### config.mk
export PLATFORM = ihp-sg13g2
export DESIGN_NAME = osc_scan_scheduler
export DESIGN_NICKNAME = d
export VERILOG_FILES = /design/src/rtl/osc_scan_scheduler.sv
export SDC_FILE = /design/constraint.sdc
export NUM_CORES = 1
export LEC_CHECK = 0
export ABC_AREA = 1
export BUFFER_PORTS_ARGS = -buffer_cell sg13g2_buf_2
export CAP_MARGIN = 40
export CORE_MARGIN = 24
export CORE_UTILIZATION = 45
export CTS_CLUSTER_SIZE = 5
export DETAILED_ROUTE_END_ITERATION = 10
export HOLD_SLACK_MARGIN = 0.08
export PLACE_DENSITY = 0.65
export SYNTH_ARGS = -nofsm -noshare
export SYNTH_HDL_FRONTEND = slang
export SYNTH_SLANG_ARGS = --single-unit
### constraint.sdc
create_clock -name clk -period 1.5 [get_ports clk]
set_clock_uncertainty 0.15 [all_clocks]
set_input_delay 0.45 -clock clk [delete_from_list [all_inputs] [get_ports clk]]
set_output_delay 0.45 -clock clk [all_outputs]
set_load 0.02 [all_outputs]
### src/rtl/osc_scan_scheduler.sv
// osc_scan_scheduler: raster sequencer for the oscilloscope display.
// Each line is fetched from the store with a REQ/ACK handshake, shifted out
// LSB first on osc, and followed by a flyback. The CPU clock enable is raised
// only while the display is in flyback or idle. This keeps CPU store access
// and display fetches from ever overlapping.
module osc_scan_scheduler #(
    parameter int N_OSC       = 50,
    parameter int LINE_COUNT  = 32,
    parameter int TUBES       = 2,
    parameter int FLYBACK     = 4,
    parameter int ACK_TIMEOUT = 16,
    localparam int TW = $clog2(TUBES),
    localparam int LW = $clog2(LINE_COUNT)
) (
    input  logic             clk,
    input  logic             rst_n,
    input  logic             en,
    input  logic [TW-1:0]    tube_sel,
    output logic             line_req,
    output logic [TW+LW-1:0] line_addr,
    input  logic             line_ack,
    input  logic [N_OSC-1:0] line_data,
    output logic             osc,
    output logic             x_sync,
    output logic             y_sync,
    output logic             cpu_ce,
    output logic             err
);

    // One counter serves as the fetch timeout, the scan bit index and the
    // flyback length, so it is sized for the largest of the three.
    localparam int CMAX_A = (N_OSC > FLYBACK) ? N_OSC : FLYBACK;
    localparam int CMAX   = (CMAX_A > ACK_TIMEOUT) ? CMAX_A : ACK_TIMEOUT;
    localparam int CW     = $clog2(CMAX + 1);

    localparam logic [CW-1:0] SCAN_LAST = CW'(N_OSC - 1);
    localparam logic [CW-1:0] FLY_LAST  = CW'(FLYBACK - 1);
    localparam logic [CW-1:0] TO_LAST   = CW'(ACK_TIMEOUT - 1);
    localparam logic [LW-1:0] LINE_LAST = LW'(LINE_COUNT - 1);

    typedef enum logic [1:0] {
        IDLE    = 2'd0,
        FETCH   = 2'd1,
        SCAN    = 2'd2,
        FLYBACK_ST = 2'd3
    } state_t;

    state_t             state_q, state_d;
    logic [CW-1:0]      cnt_q, cnt_d;
    logic [LW-1:0]      line_q, line_d;
    logic [TW-1:0]      tube_q, tube_d;
    logic [N_OSC-1:0]   shift_q, shift_d;
    logic               err_q, err_d;
    logic               req_q, req_d;
    logic [TW+LW-1:0]   addr_q, addr_d;
    logic               osc_q, osc_d;
    logic               xs_q, xs_d;
    logic               ys_q, ys_d;
    logic               ce_q, ce_d;

    // Next state plus the output values that will be visible in that state,
    // so every output comes straight from a flop.
    always_comb begin
        // NOTE: every variable gets a default before the case; a path that
        // left one unassigned would infer a latch.
        state_d = state_q;
        cnt_d   = cnt_q;
        line_d  = line_q;
        tube_d  = tube_q;
        shift_d = shift_q;
        err_d   = err_q;
        addr_d  = addr_q;
        req_d   = 1'b0;
        ce_d    = 1'b0;
        osc_d   = 1'b0;
        xs_d    = 1'b0;
        ys_d    = 1'b0;

        case (state_q)
            IDLE: begin
                line_d = '0;
                if (en) begin
                    state_d = FETCH;
                    cnt_d   = '0;
                    tube_d  = tube_sel;
                    addr_d  = {tube_sel, {LW{1'b0}}};
                    req_d   = 1'b1;
                    ys_d    = 1'b1;
                end else begin
                    ce_d = 1'b1;
                end
            end

            FETCH: begin
                // ACK has priority over a timeout landing in the same cycle.
                if (line_ack || (cnt_q == TO_LAST)) begin
                    state_d = SCAN;
                    cnt_d   = '0;
                    if (line_ack) begin
                        osc_d   = line_data[0];
                        shift_d = line_data >> 1;
                    end else begin
                        shift_d = '0;
                        err_d   = 1'b1;
                    end
                end else begin
                    cnt_d = cnt_q + CW'(1);
                    req_d = 1'b1;
                end
            end

            SCAN: begin
                if (cnt_q == SCAN_LAST) begin
                    state_d = FLYBACK_ST;
                    cnt_d   = '0;
                    ce_d    = 1'b1;
                    xs_d    = 1'b1;
                end else begin
                    cnt_d   = cnt_q + CW'(1);
                    osc_d   = shift_q[0];
                    shift_d = shift_q >> 1;
                end
            end

            FLYBACK_ST: begin
                if (cnt_q == FLY_LAST) begin
                    cnt_d = '0;
                    if (en) begin
                        state_d = FETCH;
                        req_d   = 1'b1;
                        if (line_q == LINE_LAST) begin
                            // New frame: pick up the tube selection here only.
                            line_d = '0;
                            tube_d = tube_sel;
                            addr_d = {tube_sel, {LW{1'b0}}};
                            ys_d   = 1'b1;
                        end else begin
                            line_d = line_q + LW'(1);
                            addr_d = {tube_q, line_q + LW'(1)};
                        end
                    end else begin
                        state_d = IDLE;
                        line_d  = '0;
                        ce_d    = 1'b1;
                    end
                end else begin
                    cnt_d = cnt_q + CW'(1);
                    ce_d  = 1'b1;
                end
            end

            default: begin
                state_d = IDLE;
            end
        endcase
    end

    // State register.
    always_ff @(posedge clk or negedge rst_n) begin
        if (!rst_n) begin
            state_q <= IDLE;
        end else begin
            // NOTE: non-blocking assignments in clocked logic so every flop
            // samples the pre-edge values regardless of statement order.
            state_q <= state_d;
        end
    end

    // Datapath and registered outputs.
    always_ff @(posedge clk or negedge rst_n) begin
        if (!rst_n) begin
            cnt_q   <= '0;
            line_q  <= '0;
            tube_q  <= '0;
            // NOTE: the line shift register is small flop storage, not a
            // RAM, so it is reset with everything else.
            shift_q <= '0;
            err_q   <= 1'b0;
            req_q   <= 1'b0;
            addr_q  <= '0;
            osc_q   <= 1'b0;
            xs_q    <= 1'b0;
            ys_q    <= 1'b0;
            ce_q    <= 1'b0;
        end else begin
            cnt_q   <= cnt_d;
            line_q  <= line_d;
            tube_q  <= tube_d;
            shift_q <= shift_d;
            err_q   <= err_d;
            req_q   <= req_d;
            addr_q  <= addr_d;
            osc_q   <= osc_d;
            xs_q    <= xs_d;
            ys_q    <= ys_d;
            ce_q    <= ce_d;
        end
    end

    assign line_req  = req_q;
    assign line_addr = addr_q;
    assign osc       = osc_q;
    assign x_sync    = xs_q;
    assign y_sync    = ys_q;
    assign cpu_ce    = ce_q;
    assign err       = err_q;

    // The store is never granted to the CPU while a display fetch is pending.
    a_store_mutex: assert property (@(posedge clk) disable iff (!rst_n)
        !(req_q && ce_q));

endmodule

==> summary.txt, run 1 <==
vias per inst: 5.793
area of the multi-input gates: 2275 um^2
Ys Warns: 1
Metal4 routed WL: 139 um
Worst Max-Slew Pin Slew: 231.4 ps
synthesized instance count: 374
total nets after synthesis: 429
commonest non-fill, non-tap cells in the layout: 95 x nand2_1, 80 x buf_2, 73 x dfrbpq_1
n_diodes: 0
Clk pwr share: 0.180
share of layout cells above drive strength 1: 0.2505
final core occ: 0.5843
vias post-DR: 2960
CTS tree: built
Worst Hold Class: reg2reg
Detailed Route WL: 11920 um
register area share after synthesis: 0.5814
xor-xnor portion of the synthesized cell area: 0.006891
core box area: 13390 um^2
PortBufs: 66
P per Cell Area: 946.4 nW/um^2
Die ar.: 27730 um^2
initial antenna violation count: 0
Layout Cells excl Fill: 511
Flop pwr share: 0.515
complex-gate fraction of the synthesized area: 0.1800
CTS Hold Bufs: 0
Synth Cell Area: 6321 um^2
1st-iter DRT viols: 129
row count: 30
Final HPWL DP: 9242 um
net switching power: 2.015 mW
simple-gate portion of the synthesized area: 0.1711
sw frac: 0.2721
Tmin final: 1379 ps
status: finished, violations left
most common cell after layout, fill and taps aside: nand2_1
vias in the first global route: 3225
hold wc startpoint: err
Max Cap Viol: 0
Final Setup Violations: 0
routed len/inst: 23.33 um
Num CTS Buffers: 17
CP Launch Point: cnt_q[4]
Logic pwr share: 0.305
setup TNS: 0 ps
Final Hold Viols: 0
Die X: 166.5 um
DRC violation count after routing: 0
synthesized flop and latch total: 75
data arrival time of the critical path: 1440 ps
Achievable Freq: 724.9 MHz
Rel. slew slack: 0.9077
Int Pwr: 5.389 mW
Metal3 WL: 5642 um
Clock Tree Buf Depth: 2
RSZ-0062 raised after global routing: no
GRT Overall Usage: 0.05930
Worst EP required: 1560 ps
Post-Syn Area per Cell: 16.90 um^2
failing checks: max-fanout violations
Layout area overhead: 23.77%
post-route cell area: 7824 um^2
largest net degree at the start of global routing: 17
Metal2 Routed Length: 6138 um
Peak VDD IR: 15300 uV
Tap Cells: 0
fin crit share: 0.9196
placed cell areas: 7278 um^2
Fillers: 731
Final GP Congestion: 0.5311
# clock sinks: 75
Die H: 166.5 um
Starting Density: 0.4721
Critical Path Source Type: register
peak fanout along the critical path: 4
Final Max Slew Viols: 0
Cells after DPL: 478
Lkg Pwr: 391.5 nW
number of top-level pins: 67
FF-to-FF Start: cnt_q[4]
CP Class: reg2reg
overall power consumption: 7.405 mW
Setup crit end kind: register
Primary FF master, synth: dfrbpq_1
root buffer selected by CTS: buf_4
Storage cell area: 3678 um^2
first-pass GRT wire length: 19140 um
post-synthesis cell type count: 25
Detail Route Antenna Nets: 0
largest family of logic cells by synthesized area: compound AO/OA/AOI/OAI gates
max-fanout violation count: 1
post-synthesis mux area share: 0
drt first pass iters: 4
clk slew on worst S/H paths: 30 ps
GRT overflow: 0
Worst-Skew Late Latency: 330 ps
Final #Nets: 563
htree depth: 4
-- state kept, by name, summed over array words and instances (netlist names) --
register	cells
state_q	2
cnt_q	6
tube_q	1
line_addr	6
line_req	1
x_sync	1
cpu_ce	1
osc	1
err	1
shift_q	49
line_q	5
y_sync	1
-- Yosys cell counts, types with 2 or more instances --
cell type | number | area (um^2)
nand2_1 | 95 | 689.5
a21oi_1 | 6 | 54.43
dfrbpq_1 | 75 | 3674
buf_2 | 8 | 72.58
buf_1 | 8 | 58.06
nand2_2 | 5 | 54.43
nand3_1 | 6 | 54.43
o21ai_1 | 59 | 535.2
nor3_1 | 8 | 72.58
a22oi_1 | 48 | 520.7
nor2_1 | 12 | 87.09
nor2b_1 | 4 | 36.29
xnor2_1 | 3 | 43.55
buf_8 | 4 | 94.35
inv_2 | 2 | 14.52
buf_4 | 2 | 29.03
nor2_2 | 2 | 21.77
nand3b_1 | 2 | 25.40
inv_1 | 19 | 103.4
-- path summary, 6_finish.rpt --
kind / to / slack (ps) / cells after the start
worst max-delay path: cpu_ce / 120 / 13
worst min-delay path: err / 140 / 1
worst max register to register: cpu_ce / 120 / 13
worst min register to register: err / 140 / 1
max in group asynchronous: shift_q[44] / 640 / 3
min in group asynchronous: shift_q[4] / 230 / 1
-- repair_timing --
action,4_1_cts,5_1_grt
pin swaps,1,3
setup endpoints to repair,8,26
gates resized for setup,4,5
setup buffers,1,11
-- power by group through the flow --
stage	sequential (mW)	clock, mW	combinational [mW]
after floorplan	3.81	0	1.44
after global placement	3.82	0	2.10
after detailed placement	3.84	0	2.15
after CTS	3.82	1.36	2.21
after global routing	3.86	1.44	2.53
final	3.81	1.33	2.26
-- worst max-delay path, stage by stage (launching register included) --
cell and delay, ps:
dfrbpq_1 210, inv_1 50, nor3_1 90, nand2_1 90
buf_1 90, buf_1 70, buf_1 60, buf_1 60
buf_1 60, buf_1 60, buf_1 60, buf_1 60
nor2_1 60, nand3b_1 80
-- kinds of logic (layout without fill, tap and decap cells) --
kind of cell / count (synthesis) / after routing
buffers and inverters: 44 / 181
DFF: 75 / 75
and+or+nand+nor: 137 / 137
xor gates and xnor gates: 3 / 3
AOI/OAI and AO/OA: 115 / 115
-- metrics by stage --
step	hold slack (ps)	worst slack (ps)
after floorplan	116.0	210.1
after global placement	126.3	22.73
after detailed placement	128.3	-283.0
after CTS	134.4	37.92
after global routing	128.6	12.49
final	135.9	120.6
-- metal layers --
metal,GRT usage,vias to the layer above,share of wire
Metal1,-,1621,-
Metal3,0.1015,28,0.47
Metal4,0,0,0.012
Metal2,0.1396,1311,0.51
Metal5,0,-,0
-- area by class of cell --
cell class / count / share of cell area
clock inverters: 5 / 0.003479
flip-flops and latches: 75 / 0.4701
clock buffers: 17 / 0.05009
multi-input cells: 255 / 0.2908
inverters: 22 / 0.01647
repair buffers: 137 / 0.1691
No activity file was read; power rests on OpenSTA's default activity.
==> run 2, diff against run 1 <==
--- a/config.mk
+++ b/config.mk
@@ -13,7 +13,7 @@
 export CTS_CLUSTER_SIZE = 5
 export DETAILED_ROUTE_END_ITERATION = 10
 export HOLD_SLACK_MARGIN = 0.08
-export PLACE_DENSITY = 0.65
+export PLACE_DENSITY_LB_ADDON = 0.15
 export SYNTH_ARGS = -nofsm -noshare
 export SYNTH_HDL_FRONTEND = slang
 export SYNTH_SLANG_ARGS = --single-unit
==> summary.txt, run 2 (same netlist as run 1, synthesis figures left out) <==
Die ar.: 27730 um^2
vias per inst: 5.968
Layout area overhead: 21.47%
1st-iter DRT viols: 142
commonest non-fill, non-tap cells in the layout: 95 x nand2_1, 81 x buf_2, 74 x dfrbpq_1
CP Class: reg2reg
Rel. slew slack: 0.8991
GR Util Metal3: 0.1009
Worst Hold Class: reg2reg
CTS tree: built
DP Worst Slack: -326.6 ps
vias post-DR: 2972
share of layout cells above drive strength 1: 0.2470
Largest register FFs: 49
routed len/inst: 24.09 um
Worst Max-Slew Pin Slew: 252.9 ps
first-pass GRT wire length: 19270 um
Die H: 166.5 um
Clock Tree Buf Depth: 2
# clock sinks: 75
Tap Cells: 0
failing checks: max-fanout violations
Tmin final: 1387 ps
Storage cell area: 3676 um^2
Achievable Freq: 721.2 MHz
CP Launch Point: cnt_q[1]
FF-to-FF Start: cnt_q[1]
Metal2 Use GR: 0.1444
Worst path max stage delay: 210 ps
CP Depth: 10
Starting Density: 0.4721
drt first pass iters: 4
data arrival time of the critical path: 1440 ps
R2R Setup Slk: 110 ps
peak fanout along the critical path: 8
GRT Overall Usage: 0.06018
area of the multi-input gates: 2264 um^2
net switching power: 2.002 mW
DRC violation count after routing: 0
CP bufs+invs: 5
max-fanout violation count: 1
Final HPWL DP: 9200 um
routing usage on Metal4: 0
CP Capture Point: shift_q[36]
n_diodes: 0
Setup crit end kind: register
Top reg by flops: shift_q
RSZ-0062 raised after global routing: no
Critical Path Source Type: register
Peak VDD IR: 18750 uV
Die X: 166.5 um
Int Pwr: 5.278 mW
vias in the first global route: 3180
PortBufs: 66
Final Max Slew Viols: 0
final setup margin: 113.4 ps
Detail Route Antenna Nets: 0
Num CTS Buffers: 17
clk slew on worst S/H paths: 30 ps
Worst EP required: 1550 ps
Crit-path slowest cell: dfrbpq_1
number of top-level pins: 67
Clk pwr share: 0.185
critical-path cell list: nand2_2 -> nor3_2 -> nor2b_2 -> inv_2 -> nand2_2 -> buf_2 -> buf_8 -> buf_8 -> buf_1 -> o21ai_1
Flop pwr share: 0.523
GRT overflow: 0
Detailed Route WL: 12000 um
Logic pwr share: 0.292
initial antenna violation count: 0
most common cell after layout, fill and taps aside: nand2_1
Fillers: 739
P per Cell Area: 948.1 nW/um^2
row count: 30
number of cells on the worst reg-to-reg path: 10
delay-heaviest family, CP: simple AND/OR/NAND/NOR gates
Worst-Skew Late Latency: 330 ps
Lkg Pwr: 399.3 nW
overall power consumption: 7.280 mW
Final GP Congestion: 0.5064
fin crit share: 0.9244
Final Hold Viols: 0
status: finished, violations left
sw frac: 0.2750
root buffer selected by CTS: buf_4
Final #Nets: 550
Max Cap Viol: 0
core box area: 13390 um^2
CTS Hold Bufs: 0
Final Setup Violations: 0
Critical R2R Capture: shift_q[36]
setup TNS: 0 ps
grt peak-use layer: Metal2
largest net degree at the start of global routing: 17
htree depth: 4
run 2: cell types whose count changed in the layout (fill, tap and decap cells not counted), sizes merged:
cell	change
buf	-13
run 2: worst min-delay path by stage:
stage	slack, ps	startpoint	depth (start not counted)	to
2_1_floorplan	120	tube_q	2	tube_q
3_3_place_gp	130	shift_q[47]	2	shift_q[47]
3_5_place_dp	130	err	1	err
4_1_cts	130	line_data[49]	3	shift_q[48]
5_1_grt	120	line_data[49]	3	shift_q[48]
6_report	140	err	1	err
run 2: area by class of cell:
cell class / instances / share of cell area
repair buffers: 124 / 0.1550
inverters: 22 / 0.01678
clock buffers: 17 / 0.05104
flip-flops and latches: 75 / 0.4787
clock inverters: 5 / 0.003544
multi-input cells: 255 / 0.2949
run 2: metal layers:
metal | wire [um] | part of all wire
Metal2 | 6134 | 0.51
Metal4 | 174 | 0.015
Metal3 | 5689 | 0.47
Metal5 | 0 | 0
run 2: timing repair:
item | 4_1_cts | 5_1_grt
gates resized for setup | 3 | 3
setup buffers | 0 | 2
setup endpoints to repair | 7 | 22
pin swaps | 0 | 1
run 2: stage by stage:
stage / area, um^2 / cells / utilization / hold WS (ps)
after floorplan: 6321 / 374 / - / 116.0
after global placement: 7210 / 473 / 0.5385 / 128.6
after detailed placement: 7225 / 475 / 0.5396 / 127.8
after CTS: 7655 / 496 / 0.5717 / 133.1
after global routing: 7679 / 498 / 0.5734 / 120.8
final: 7679 / 498 / 0.5734 / 135.1
run 2: power groups by stage:
stage | Clock (mW) | Combinational [mW] | Sequential [mW]
after floorplan | 0 | 1.44 | 3.81
after global placement | 0 | 2.00 | 3.83
after detailed placement | 0 | 2.06 | 3.83
after CTS | 1.38 | 2.09 | 3.81
after global routing | 1.47 | 2.39 | 3.85
final | 1.35 | 2.12 | 3.81
==> run 3, diff against run 2 <==
--- a/config.mk
+++ b/config.mk
@@ -10,10 +10,11 @@
 export CAP_MARGIN = 40
 export CORE_MARGIN = 24
 export CORE_UTILIZATION = 45
+export CTS_CLUSTER_DIAMETER = 40
 export CTS_CLUSTER_SIZE = 5
 export DETAILED_ROUTE_END_ITERATION = 10
 export HOLD_SLACK_MARGIN = 0.08
-export PLACE_DENSITY_LB_ADDON = 0.15
+export PLACE_DENSITY = 0.68
 export SYNTH_ARGS = -nofsm -noshare
 export SYNTH_HDL_FRONTEND = slang
 export SYNTH_SLANG_ARGS = --single-unit
==> summary.txt, run 3 (same netlist as run 1, synthesis figures left out) <==
status: finished, violations left
failing checks: max-fanout violations
CTS Hold Bufs: 0
Clk pwr share: 0.184
DP Worst Slack: -2.501 ps
vias per inst: 5.948
# clock sinks: 75
CP Class: reg2reg
Tmin final: 1358 ps
data arrival time of the critical path: 1410 ps
Final Max Slew Viols: 0
hold wc startpoint: err
setup TNS: 0 ps
final core occ: 0.5726
peak fanout along the critical path: 7
largest net degree at the start of global routing: 17
Achievable Freq: 736.2 MHz
RSZ-0062 raised after global routing: no
Worst Hold Class: reg2reg
Final HPWL DP: 9314 um
Final GP Congestion: 0.5334
FF-to-FF Start: state_q[1]
Lkg Pwr: 401.6 nW
number of cells on the worst reg-to-reg path: 10
Critical Path Source Type: register
Die H: 166.5 um
core box area: 13390 um^2
Worst-Skew Late Latency: 330 ps
Worst EP required: 1550 ps
Critical R2R Capture: shift_q[35]
net switching power: 1.992 mW
1st-iter DRT viols: 182
Rel. slew slack: 0.9033
row count: 30
Largest register FFs: 49
commonest non-fill, non-tap cells in the layout: 95 x nand2_1, 79 x buf_2, 74 x dfrbpq_1
Worst Max-Slew Pin Slew: 242.4 ps
hold slack: 134.3 ps
number of top-level pins: 67
Detailed Route WL: 12070 um
Setup crit end kind: register
Flop pwr share: 0.524
Final #Nets: 551
Cells after DPL: 473
GRT overflow: 0
Final Hold Viols: 0
Die X: 166.5 um
most common cell after layout, fill and taps aside: nand2_1
Hold Crit Depth: 1
Max Cap Viol: 0
PortBufs: 66
initial antenna violation count: 0
DRC violation count after routing: 0
WHS Endpoint: err
Num CTS Buffers: 17
root buffer selected by CTS: buf_4
CTS tree: built
routed len/inst: 24.19 um
P per Cell Area: 949.0 nW/um^2
placed cell areas: 7216 um^2
Peak VDD IR: 15190 uV
n_diodes: 0
overall power consumption: 7.276 mW
drt first pass iters: 4
Starting Density: 0.4721
Int Pwr: 5.284 mW
Detail Route Antenna Nets: 0
Die ar.: 27730 um^2
post-route cell area: 7668 um^2
final setup margin: 141.6 ps
Layout Cells excl Fill: 499
share of layout cells above drive strength 1: 0.2385
Final Setup Violations: 0
vias in the first global route: 3129
Layout area overhead: 21.30%
fin crit share: 0.9056
Logic pwr share: 0.292
htree depth: 4
vias post-DR: 2968
Clock Tree Buf Depth: 2
clk slew on worst S/H paths: 30 ps
first-pass GRT wire length: 19200 um
max-fanout violation count: 1
Tap Cells: 0
Top reg by flops: shift_q
sw frac: 0.2737
R2R Setup Slk: 140 ps
GRT Overall Usage: 0.06004
run 3: worst max path at each step:
stage	from	slack, ps	end
after floorplan	line_ack	210	shift_q[9]
after global placement	line_ack	30	shift_q[40]
after detailed placement	line_ack	-3	shift_q[39]
after CTS	state_q[1]	70	shift_q[35]
after global routing	state_q[1]	3	shift_q[39]
final	state_q[1]	140	shift_q[35]
run 3: critical path, stage by stage (launching register included):
cell      delay [ps]
dfrbpq_1         230
inv_4             50
nand2_2           80
nor2_1           100
nor2b_2          150
inv_2             40
nand2_2           70
buf_8             90
buf_1            130
nand2_1           80
o21ai_1           50
run 3: what timing repair did:
item | CTS | global route
endpoints found under the setup margin | 0 | 26
gates resized for setup | 0 | 2
setup buffers | 0 | 4
endpoints found under the hold margin | 0 | 0
run 3: final cells by class:
class                      instances  area, um^2
fill                             736        5723
sequential                        75        3676
multi-input combinational        255        2264
timing repair buffer             125        1179
clock buffer                      17       391.9
inverter                          22       128.8
clock inverter                     5       27.22
run 3: routing by layer:
| metal | vias up | wire [um] | track usage |
|---|---|---|---|
| Metal5 | - | 0 | 0 |
| Metal4 | 0 | 118 | 0 |
| Metal3 | 32 | 5656 | 0.1000 |
| Metal2 | 1346 | 6297 | 0.1449 |
| Metal1 | 1590 | - | - |
run 3: power by group through the flow:
stage | combinational, mW | clock, mW | sequential, mW
2_1_floorplan | 1.44 | 0 | 3.81
3_3_place_gp | 2.05 | 0 | 3.83
3_5_place_dp | 2.10 | 0 | 3.83
4_1_cts | 2.11 | 1.37 | 3.81
5_1_grt | 2.39 | 1.45 | 3.86
6_report | 2.13 | 1.34 | 3.81
